$ cat src/rtl/task_op_pkg.sv
// Shared definitions for the task operation bus: opcodes, field widths and the
// op-word packing helper used by the dispatcher and the task modules.
package task_op_pkg;

    localparam int ID_W   = 4;
    localparam int OPC_W  = 4;
    localparam int ARG_W  = 4;
    localparam int CMD_W  = ID_W + OPC_W + ARG_W;
    localparam int WORD_W = 16;

    localparam logic [ID_W-1:0] ID_NONE = 4'h0;

    localparam logic [OPC_W-1:0] OP_READY    = 4'h1;
    localparam logic [OPC_W-1:0] OP_SUSPEND  = 4'h2;
    localparam logic [OPC_W-1:0] OP_WAIT     = 4'h3;
    localparam logic [OPC_W-1:0] OP_KILL     = 4'h4;
    localparam logic [OPC_W-1:0] OP_SET_PRIO = 4'h5;
    localparam logic [OPC_W-1:0] OP_SET_HIT  = 4'h6;
    localparam logic [OPC_W-1:0] OP_EXECUTE  = 4'h7;
    localparam logic [OPC_W-1:0] OP_FINISH   = 4'hF;

    typedef struct packed {
        logic [ID_W-1:0]  id;
        logic [OPC_W-1:0] opcode;
        logic [ARG_W-1:0] arg;
    } cmd_t;

    typedef enum logic {
        ST_IDLE,
        ST_EXEC
    } disp_state_t;

    function automatic logic [WORD_W-1:0] pack_op(input logic [ID_W-1:0]  id,
                                                  input logic [OPC_W-1:0] opcode,
                                                  input logic [ARG_W-1:0] arg);
        return {4'h0, id, opcode, arg};
    endfunction

    // Opcodes that take a task off the CPU and therefore end its slice early.
    function automatic logic is_abort_op(input logic [OPC_W-1:0] opcode);
        return (opcode == OP_KILL) || (opcode == OP_SUSPEND) || (opcode == OP_WAIT);
    endfunction

endpackage

$ cat src/rtl/task_cmd_fifo.sv
// Synchronous FIFO for queued host commands; read data is the current head
// entry, valid whenever empty is low.
module task_cmd_fifo #(
    parameter int DEPTH = 4,
    parameter int WIDTH = 12
) (
    input  logic                      CLK,
    input  logic                      RST,
    input  logic                      push,
    input  logic [WIDTH-1:0]          push_data,
    input  logic                      pop,
    output logic [WIDTH-1:0]          pop_data,
    output logic                      full,
    output logic                      empty,
    output logic [$clog2(DEPTH):0]    count
);

    localparam int AW = $clog2(DEPTH);
    localparam int CW = AW + 1;

    logic [WIDTH-1:0] mem [DEPTH];
    logic [AW-1:0]    wr_ptr;
    logic [AW-1:0]    rd_ptr;
    logic [CW-1:0]    count_q;
    logic             do_push;
    logic             do_pop;

    // A full queue refuses the push even when a pop frees a slot this cycle.
    assign do_push = push && !full;
    assign do_pop  = pop && !empty;

    always_ff @(posedge CLK) begin
        if (RST) begin
            wr_ptr  <= '0;
            rd_ptr  <= '0;
            count_q <= '0;
        end else begin
            if (do_push) wr_ptr <= wr_ptr + AW'(1);
            if (do_pop)  rd_ptr <= rd_ptr + AW'(1);
            count_q <= count_q + CW'(do_push) - CW'(do_pop);
        end
    end

    // NOTE: storage is deliberately not reset; the pointers and count define
    // which entries are meaningful, so clearing the array buys nothing.
    always_ff @(posedge CLK) begin
        if (do_push && !RST) mem[wr_ptr] <= push_data;
    end

    assign pop_data = mem[rd_ptr];
    assign full     = (count_q == CW'(DEPTH));
    assign empty    = (count_q == '0);
    assign count    = count_q;

endmodule

$ cat src/rtl/task_op_dispatcher.sv
// Issuing side of the task operation bus: serializes queued host commands and
// runs time slices for the sorter winner with Execute / Finish-execution words.
module task_op_dispatcher
    import task_op_pkg::*;
#(
    parameter int SLICE_CYCLES = 16,
    parameter int FIFO_DEPTH   = 4
) (
    input  logic              CLK,
    input  logic              RST,
    input  logic              cmd_valid,
    output logic              cmd_ready,
    input  logic [ID_W-1:0]   cmd_id,
    input  logic [OPC_W-1:0]  cmd_opcode,
    input  logic [ARG_W-1:0]  cmd_arg,
    input  logic [7:0]        in_winner,
    output logic [WORD_W-1:0] out_op,
    output logic              exec_busy,
    output logic [ID_W-1:0]   exec_id
);

    localparam int                CNT_W    = $clog2(SLICE_CYCLES + 1);
    localparam logic [CNT_W-1:0]  CNT_LOAD = CNT_W'(SLICE_CYCLES - 1);

    disp_state_t         state, state_nxt;
    logic [CNT_W-1:0]    cnt, cnt_nxt;
    logic [ID_W-1:0]     exec_id_q, exec_id_nxt;
    logic [WORD_W-1:0]   out_op_q, out_op_nxt;

    logic                fifo_pop;
    logic                fifo_full;
    logic                fifo_empty;
    logic [CMD_W-1:0]    fifo_rd_data;
    logic [$clog2(FIFO_DEPTH):0] fifo_count;
    cmd_t                head;
    logic [ID_W-1:0]     winner_id;
    logic                abort_hit;
    logic                unused_ok;

    task_cmd_fifo #(
        .DEPTH (FIFO_DEPTH),
        .WIDTH (CMD_W)
    ) u_cmd_fifo (
        .CLK       (CLK),
        .RST       (RST),
        .push      (cmd_valid),
        .push_data ({cmd_id, cmd_opcode, cmd_arg}),
        .pop       (fifo_pop),
        .pop_data  (fifo_rd_data),
        .full      (fifo_full),
        .empty     (fifo_empty),
        .count     (fifo_count)
    );

    assign head      = cmd_t'(fifo_rd_data);
    assign winner_id = in_winner[7:4];
    assign cmd_ready = !fifo_full;
    assign unused_ok = ^{in_winner[3:0], fifo_count};

    // The abort is judged on the word already on the bus, so it lands one
    // cycle after that word appears.
    assign abort_hit = (state == ST_EXEC) &&
                       (out_op_q[11:8] == exec_id_q) &&
                       is_abort_op(out_op_q[7:4]);

    // NOTE: every output of this block gets a default first so no path can
    // leave a variable unassigned and infer a latch.
    always_comb begin
        state_nxt   = state;
        cnt_nxt     = cnt;
        exec_id_nxt = exec_id_q;
        out_op_nxt  = '0;
        fifo_pop    = 1'b0;

        unique case (state)
            ST_IDLE: begin
                if (!fifo_empty) begin
                    fifo_pop = 1'b1;
                    if (head.id != ID_NONE)
                        out_op_nxt = pack_op(head.id, head.opcode, head.arg);
                end else if (winner_id != ID_NONE) begin
                    out_op_nxt  = pack_op(winner_id, OP_EXECUTE, 4'h0);
                    exec_id_nxt = winner_id;
                    cnt_nxt     = CNT_LOAD;
                    state_nxt   = ST_EXEC;
                end
            end

            ST_EXEC: begin
                if (abort_hit) begin
                    exec_id_nxt = ID_NONE;
                    state_nxt   = ST_IDLE;
                end else if (cnt == '0) begin
                    out_op_nxt  = pack_op(exec_id_q, OP_FINISH, 4'h0);
                    exec_id_nxt = ID_NONE;
                    state_nxt   = ST_IDLE;
                end else begin
                    cnt_nxt = cnt - CNT_W'(1);
                    if (!fifo_empty) begin
                        fifo_pop = 1'b1;
                        if (head.id != ID_NONE)
                            out_op_nxt = pack_op(head.id, head.opcode, head.arg);
                    end
                end
            end

            default: state_nxt = ST_IDLE;
        endcase
    end

    // NOTE: state registers use non-blocking assignments so every flop samples
    // the pre-edge values regardless of statement order.
    always_ff @(posedge CLK) begin
        if (RST) begin
            state     <= ST_IDLE;
            cnt       <= '0;
            exec_id_q <= ID_NONE;
            out_op_q  <= '0;
        end else begin
            state     <= state_nxt;
            cnt       <= cnt_nxt;
            exec_id_q <= exec_id_nxt;
            out_op_q  <= out_op_nxt;
        end
    end

    assign out_op    = out_op_q;
    assign exec_busy = (state == ST_EXEC);
    assign exec_id   = exec_id_q;

endmodule
$ cat config.mk
export PLATFORM = asap7
export DESIGN_NAME = task_op_dispatcher
export DESIGN_NICKNAME = d
export VERILOG_FILES = /design/src/rtl/task_op_pkg.sv /design/src/rtl/task_cmd_fifo.sv /design/src/rtl/task_op_dispatcher.sv
export SDC_FILE = /design/constraint.sdc
export NUM_CORES = 1
export LEC_CHECK = 0
export ABC_AREA = 1
export ABC_CLOCK_PERIOD_IN_PS = 280
export BUFFER_PORTS_ARGS = -buffer_cell BUFx4_ASAP7_75t_R
export CORE_ASPECT_RATIO = 0.8
export CORE_MARGIN = 1
export CORE_UTILIZATION = 53
export CORNER = BC
export DETAILED_ROUTE_END_ITERATION = 7
export PLACE_DENSITY = 0.74
export SLEW_MARGIN = 15
export SYNTH_ARGS = -nofsm -noshare
export SYNTH_HDL_FRONTEND = slang
export SYNTH_SLANG_ARGS = --single-unit
$ cat constraint.sdc
# times in ps, capacitances in fF
create_clock -name CLK -period 280 [get_ports CLK]
set_input_delay 56 -clock CLK [delete_from_list [all_inputs] [get_ports CLK]]
set_output_delay 56 -clock CLK [all_outputs]
set_load 3 [all_outputs]
==> flow_summary.toml, run 1 <==
[status]
status = "complete, no violations"

[yosys]
synthArstFlopShare_pct = 0
yosysSeqAreaShare_pct = 39.8
synth_comb_area_leader = "compound AO/OA/AOI/OAI gates"
yosysUniqueCellTypes = 34
yosysTopAreaCellShare_pct = 39.8
synth_fa_ha_area_share_pct = 0.352
yosysMostFrequentCell = "DFFHQNx1"
ys_top_cells_by_area = "DFFHQNx1, NOR2x1, AO21x1"
yosys.area_share.simple_pct = 22.9
ys_ff_latch = 79
synth-compound-area-share_pct = 25.6
synthFlopType = "DFFHQNx1"
synthCells = 441
ys_warn_count = 1
synth_top_area_cell = "DFFHQNx1"
synth.avg_cell_area_um2 = 0.131
synth_area_um2 = 57.9
synthXorXnorAreaFrac_pct = 1.94
synth.top_cells.by_count = "DFFHQNx1, NOR2x1, AO21x1, INVx1, AO21x2"

[drt]
routed_wl_um = 899
vias_per_cell = 6.45
drtPass1Iterations = 2
routed-via-count = 3537
route.detailed.drc = 0
wl_per_cell_um = 1.64
drtIter0Drc = 36
postRouteAntennaNets = 0

[critical_path]
crit_chain = "NAND2x2, NOR3x1, NAND3x1, INVx1, NOR2x2, NOR2x1, OA21x2, FAx1, NOR2x1"
cp_slowest_cell = "DFFHQNx1"
critical_path.max_stage_delay_ps = 52
path_buf_inv = 1
end_kind = "flip-flop"
cpMostUsedCell = "NOR2x1"
rrSetupSlack_ps = 38
worstPathRequired_ps = 317
crit_family = "simple AND/OR/NAND/NOR gates"
worstRegToRegCells = 9
critPathLaunchType = "flip-flop"
r2r_start = "cnt[0]"
cp_max_fo = 4
r2r-end = "u_cmd_fifo.count[1]"
cp.arrival_ps = 280
timing_worst_setup_path_type = "reg -> reg"

[cts]
cts_setup_buffers = 0
clk_pin_slew_ps = 19
cts.hold.buffers_added = 0
cts_buffer_depth = 2
cts_tree = "done"
numCtsBuffers = 9
root_buffer = "BUFx4"
post_cts_resize_count = 0
cts_sinks = 79
htree_levels = 3
clkLatencyLatePin_ps = 48

[floorplan]
core-area_um2 = 107
dieWidth_um = 13.7
start_util_pct = 54.3
rows = 34
die_area_um2 = 155
ios = 45
die_h_um = 11.4

[timing]
relSlewSlack_pct = 73.0
tightest_slew_ps = 86.5
rsz0062_at_grt = "false"
fin_crit_sh_pct = 86.6
slew_violations = 0
finClkSkew_ps = 3.51
worst_slack_ps = 37.6
min_period_ps = 242
setup_viol = 0
setup_tns_ps = 0
fmax_mhz = 4130
hold_violations = 0
whs_ps = 28.1

[worst_hold_path]
hp-class = "in -> reg"
hold_path_end = "u_cmd_fifo.mem[0][3]"
hp-start = "cmd_arg[3]"
min_path_cells = 2

[global_routing]
grt_max_degree = 25
grt_remaining_overflow = 0
grt_pass1_vias = 3414
grt_usage_pct = 7.47
grt_pass1_wl_um = 1500

[final_layout]
layout-drive-gt1-share_pct = 28.5
diodes = 0
syn2layout_area_growth_pct = 10.1
nets = 499
instances_no_fill = 548
nFillCells = 559

[power_and_ir_drop]
seqPwrFrac_pct = 35.3
p_comb_share_pct = 50.0
peakVddDrop_mv = 9.46
p_total_mw = 2.62
leakage_nw = 38.0
internal_power_mw = 1.63
netSwitchingPower_uw = 988
sw_frac_of_total_pct = 37.8
clockPowerShare_pct = 14.7
power.density_nw_per_um2 = 41000

[placement]
place_inst = 532
port_buffers = 36
post-place-ws_ps = 40.0
gp_congestion = 0.531
dp.final_hpwl_um = 643

[job]
cap_violations = 0
## cells by family after synthesis
group,after synthesis
other,1
buffers and inverters,71
AOI/OAI and AO/OA,144
adders and majority gates,1
xor gates and xnor gates,7
DFF,79
and+or+nand+nor,138
## layout by cell type, fill, tap and decap left out
master,n
INVx1,39
AO21x1,51
BUFx2,2
NOR2x1,71
FAx1,1
NAND2x2,2
OR2x2,2
AOI21x1,29
AOI211x1,2
OAI21x1,16
NAND2x1,27
NAND3x2,1
INVx3,5
AND3x1,13
XNOR2x2,5
AO21x2,35
DFFHQNx1,79
AO32x1,1
NAND3x1,4
XOR2x2,2
NOR3x1,4
BUFx3,10
AND2x2,8
OA21x2,9
INVx4,1
TIELOx1,4
OR4x1,1
BUFx4,45
INVx2,2
OR3x2,1
NOR2x2,4
BUFx24,3
OAI22x1,1
## power groups by stage
stage | Combinational [mW] | Clock (mW) | Sequential (mW)
5_1_grt | 1.37 | 0.398 | 0.935
2_1_floorplan | 1.16 | 0 | 0.932
6_report | 1.31 | 0.384 | 0.923
3_5_place_dp | 1.31 | 0 | 0.942
3_3_place_gp | 1.30 | 0 | 0.940
4_1_cts | 1.31 | 0.388 | 0.924
## per-layer routing
| layer | vias to the layer above | GRT usage [%] | routed length (um) |
|---|---|---|---|
| M5 | 0 | 2.33 | 28 |
| M6 | 0 | 0 | 0 |
| M1 | 1489 | - | - |
| M2 | 1864 | 17.2 | 383 |
| M4 | 32 | 2.64 | 69 |
| M7 | - | 0 | 0 |
| M3 | 152 | 14.3 | 418 |
## stage by stage
stage / util (%) / cell area, um2
after floorplan: - / 58.1
after global placement: 57.5 / 61.3
after detailed placement: 57.5 / 61.3
after CTS: 59.8 / 63.8
after global routing: 59.8 / 63.8
final: 59.8 / 63.8
## registers in the layout, summed over array words and instances, names as in the netlist, named ones only
signal	cells
u_cmd_fifo.count	3
u_cmd_fifo.rd_ptr	2
u_cmd_fifo.mem	48
u_cmd_fifo.wr_ptr	2
exec_id	4
exec_busy	1
out_op	12
cnt	5
## cell type report
cell class	instances	area [um2]	share of cell area (%)
Clock buffer	14	2.38	3.73
Sequential cell	79	23.0	36.1
Clock inverter	2	0.146	0.229
Inverter	45	2.13	3.34
Tie cell	4	0.175	0.274
Timing Repair Buffer	46	4.55	7.13
Multi-Input combinational cell	290	29.4	46.1
Tap cell	68	1.98	3.11
## worst reg2reg max path, stage by stage, from the launching register on
cell and delay (ps):
DFFHQNx1 52, NAND2x2 20, NOR3x1 17, NAND3x1 23
INVx1 16, NOR2x2 17, NOR2x1 16, OA21x2 22
FAx1 38, NOR2x1 11
## worst max-delay path by stage
stage	cells past startpoint	slack [ps]	startpoint	end
after floorplan	9	50	cnt[0]	u_cmd_fifo.count[1]
after global placement	9	42	cnt[0]	u_cmd_fifo.count[1]
after detailed placement	9	40	cnt[0]	u_cmd_fifo.count[1]
after CTS	9	39	cnt[0]	u_cmd_fifo.count[1]
after global routing	9	30	cnt[0]	u_cmd_fifo.count[1]
final	9	38	cnt[0]	u_cmd_fifo.count[1]
Note: power is estimated with default switching activity, not from simulation.
==> run 2, diff against run 1 <==
Settings changed: PLACE_DENSITY 0.74 to not set, PLACE_DENSITY_LB_ADDON set to 0.3.
==> run 2 against run 1 <==
Effect of this change: worst hold slack got worse by 0.65 ps; critical path type unchanged; global-route usage up 0.12 points; clock power down 10%.
==> flow_summary.toml, run 2 (synthesis gave the netlist of run 1 again) <==
[critical_path]
worstPathRequired_ps = 317
crit_family = "simple AND/OR/NAND/NOR gates"
timing_worst_setup_path_type = "reg -> reg"
cp_max_fo = 4
cp.depth = 9
end_kind = "flip-flop"
cpMostUsedCell = "NOR2x1"
worstRegToRegCells = 9
path_buf_inv = 1
cp_slowest_cell = "DFFHQNx1"
cp.arrival_ps = 278
critPathLaunchType = "flip-flop"
crit_chain = "NAND2x2, NOR3x1, NAND3x1, INVx1, NOR2x2, NOR2x1, OA21x2, FAx1, NOR2x1"
critical_path.max_stage_delay_ps = 52

[cts]
post_cts_resize_count = 0
cts_buffer_depth = 2
clkLatencyLatePin_ps = 47
cts_tree = "done"
clk_pin_slew_ps = 19
cts_setup_buffers = 0
htree_levels = 3
cts_sinks = 79
root_buffer = "BUFx4"
cts.hold.buffers_added = 0
numCtsBuffers = 9

[drt]
vias_per_cell = 6.45
drt-m2-wl_um = 377
routed_wl_um = 905
wl_per_cell_um = 1.65
wl_m3_um = 426
route.detailed.drc = 0
drtIter0Drc = 59
routed-via-count = 3530
postRouteAntennaNets = 0
top_layer = "M5"
wl_m4_um = 78
drtPass1Iterations = 3

[global_routing]
grt_remaining_overflow = 0
grt_pass1_wl_um = 1530
grt_usage_pct = 7.59
grt_pass1_vias = 3521
grt_max_degree = 32

[timing]
fmax_mhz = 4150
rsz0062_at_grt = "false"
setup_viol = 0
slew_violations = 0
worst_slack_ps = 39.2
fin_crit_sh_pct = 86.0
hold_violations = 0
finClkSkew_ps = 3.05
whs_ps = 27.4
setup_tns_ps = 0
tightest_slew_ps = 88.5
min_period_ps = 241
relSlewSlack_pct = 72.3

[final_layout]
final_core_util_pct = 59.5
nets = 498
layout-drive-gt1-share_pct = 28.4
diodes = 0
syn2layout_area_growth_pct = 9.39
mostFrequentLayoutCell = "DFFHQNx1"
largest_reg_flops = 48
largest_register = "u_cmd_fifo.mem"
final_cell_mix = "DFFHQNx1, NOR2x1, AO21x1"

[power_and_ir_drop]
leakage_nw = 37.6
power.density_nw_per_um2 = 40600
p_total_mw = 2.57
peakVddDrop_mv = 9.06

[placement]
dp.final_hpwl_um = 645
port_buffers = 36
post-place-ws_ps = 40.2
gp_congestion = 0.543

[floorplan]
start_util_pct = 54.3
die_h_um = 11.4
die_area_um2 = 155
dieWidth_um = 13.7
ios = 45
rows = 34
core-area_um2 = 107

[worst_hold_path]
min_path_cells = 2
hp-class = "in -> reg"

[status]
status = "complete, no violations"

[job]
cap_violations = 0
==> run 2: cell count changes in the layout (fill, tap and decap cells not counted) <==
cell and delta:
BUFx24 -1, BUFx3 -1, BUFx2 -1, INVx3 +1, BUFx4f +1
==> run 2: power breakdown <==
| part | total [mW] | internal, mW | switching (mW) |
|---|---|---|---|
| registers | 0.927 | 0.776 | 0.151 |
| clock network | 0.344 | 0.190 | 0.154 |
| logic | 1.30 | 0.618 | 0.682 |
==> run 2: worst paths after layout <==
path	startpoint	to	slack (ps)
hold / removal	cmd_arg[3]	u_cmd_fifo.mem[0][3]	27
setup reg to reg	cnt[0]	u_cmd_fifo.count[1]	39
setup / recovery	cnt[0]	u_cmd_fifo.count[1]	39
hold reg to reg	cnt[4]	cnt[4]	42
==> run 2: cell type report <==
cell class | instances | area [um2]
Clock inverter | 3 | 0.219
Tap cell | 68 | 1.98
Clock buffer | 13 | 1.98
Timing Repair Buffer | 45 | 4.46
Fill cell | 575 | 43.2
Tie cell | 4 | 0.175
Multi-Input combinational cell | 290 | 29.4
Inverter | 45 | 2.13
Sequential cell | 79 | 23.0
==> run 2: stage by stage <==
step           instance area, um2  instances
6_report                     63.4        547
5_1_grt                      63.4        547
4_1_cts                      63.4        547
3_5_place_dp                 61.2        531
3_3_place_gp                 61.2        531
2_1_floorplan                58.1        444
==> run 2: routing by layer <==
metal,vias to the layer above,track usage [%]
M7,-,0
M6,0,0
M5,0,2.03
M4,31,2.69
M3,168,15.2
M2,1844,17.0
M1,1487,-
==> run 3, diff against run 2 <==
Settings changed: ABC_CLOCK_PERIOD_IN_PS 280 to 290, PLACE_DENSITY set to 0.83, PLACE_DENSITY_LB_ADDON 0.3 to not set.
Clock period 280 ps to 290 ps, I/O delays scaled along.
==> run 3 against run 2 <==
Effect of this change: cell count down 0.18%; utilization up 0.25 points; sequential share of layout area down 0.15 points; sequential cell count unchanged; setup slack better by 8.7 ps; register-to-register slack better by 9 ps; critical path type unchanged.
==> flow_summary.toml, run 3 (synthesis gave the netlist of run 1 again) <==
[status]
status = "complete, no violations"

[floorplan]
core-area_um2 = 107
die_h_um = 11.4
ios = 45
die_area_um2 = 155
start_util_pct = 54.3
rows = 34
dieWidth_um = 13.7

[drt]
drtIter0Drc = 41
drt-m2-wl_um = 375
routed-via-count = 3549
postRouteAntennaNets = 0
route.detailed.drc = 0
wl_per_cell_um = 1.69
wl_m4_um = 75
drtPass1Iterations = 3
vias_per_cell = 6.50
routed_wl_um = 923
wl_m3_um = 446

[job]
cap_violations = 0

[timing]
finClkSkew_ps = 3.51
setup_tns_ps = 0
min_period_ps = 242
setup_viol = 0
tightest_slew_ps = 91.2
slew_violations = 0
relSlewSlack_pct = 71.5
rsz0062_at_grt = "false"
fmax_mhz = 4130
fin_crit_sh_pct = 83.5
hold_violations = 0

[placement]
gp_congestion = 0.542
dp.final_hpwl_um = 662
port_buffers = 36

[final_layout]
layout-drive-gt1-share_pct = 28.2
syn2layout_area_growth_pct = 9.84
final_core_util_pct = 59.7
diodes = 0
multiInputGateArea_um2 = 29.4
largest_register = "u_cmd_fifo.mem"
final_cell_mix = "DFFHQNx1, NOR2x1, AO21x1"
nFillCells = 527
mostFrequentLayoutCell = "DFFHQNx1"
nets = 497
largest_reg_flops = 48
regArea_um2 = 23.0

[cts]
cts.hold.buffers_added = 0
numCtsBuffers = 9
cts_buffer_depth = 2
cts_tree = "done"
post_cts_resize_count = 0
clk_pin_slew_ps = 19
cts_setup_buffers = 0
clkLatencyLatePin_ps = 49
root_buffer = "BUFx4"
cts_sinks = 79
htree_levels = 3

[global_routing]
grt_remaining_overflow = 0
grt_usage_pct = 7.83
grt_pass1_vias = 3468
grt_pass1_wl_um = 1550
grt_max_degree = 32

[critical_path]
timing_worst_setup_path_type = "reg -> reg"
critPathLaunchType = "flip-flop"
cp_slowest_cell = "DFFHQNx1"
cp_max_fo = 4
cp.arrival_ps = 280
critical_path.max_stage_delay_ps = 52
cpMostUsedCell = "NOR2x1"
worstPathRequired_ps = 328
end_kind = "flip-flop"
crit_chain = "NAND2x2, NOR3x1, NAND3x1, INVx1, NOR2x2, NOR2x1, OA21x2, FAx1, NOR2x1"

[power_and_ir_drop]
peakVddDrop_mv = 8.42
leakage_nw = 37.9
power.density_nw_per_um2 = 39700

[worst_hold_path]
hp-class = "in -> reg"
## run 3: cell types whose count changed in the layout (fill, tap and decap cells not counted), sizes merged
cell	before	now
BUF	58	59
INV	48	46
## run 3: power breakdown
part	total, mW	internal, mW	switching, mW
clock network	0.376	0.227	0.149
registers	0.892	0.749	0.143
logic	1.26	0.592	0.665
total	2.52	1.57	0.957
## run 3: worst max-delay path, delay by kind of cell (launching register included)
kind,cells,cell delay [ps]
buffers and inverters,1,15
adders and majority gates,1,39
DFF,1,52
AOI/OAI and AO/OA,1,22
and+or+nand+nor,6,102
## run 3: path summary, 6_finish.rpt
kind / startpoint / endpoint / slack (ps) / depth (start not counted)
worst max-delay path: cnt[0] / u_cmd_fifo.count[1] / 48 / 9
worst min-delay path: cmd_arg[2] / u_cmd_fifo.mem[0][2] / 28 / 2
worst max register to register: cnt[0] / u_cmd_fifo.count[1] / 48 / 9
worst min register to register: cnt[4] / cnt[4] / 41 / 1
## run 3: per-layer routing
layer | up-vias | global-route usage (%) | share of wire [%]
M1 | 1485 | - | -
M2 | 1878 | 17.1 | 41
M3 | 152 | 15.5 | 48
M4 | 34 | 3.50 | 8.1
M5 | 0 | 2.14 | 2.8
M6 | 0 | 0 | 0
M7 | - | 0 | 0
## run 3: cell type report
cell class              count  area share, %
flip-flops and latches     79           36.2
clock buffers              15           3.85
tie cells                   4          0.275
multi-input cells         290           46.2
repair buffers             44           6.87
well taps                  68           3.12
clock inverters             1          0.160
inverters                  45           3.35
## run 3: per-stage QoR
step	hold slack (ps)	total power [mW]	worst slack, ps	cells	instance area [um2]
final	28.3	2.52	47.9	546	63.6
after global routing	26.0	2.61	38.5	546	63.6
after CTS	28.0	2.53	47.5	546	63.6
after detailed placement	41.4	2.17	49.5	530	61.1
after global placement	40.5	2.15	53.4	530	61.1
after floorplan	39.6	2.01	60.5	444	58.1
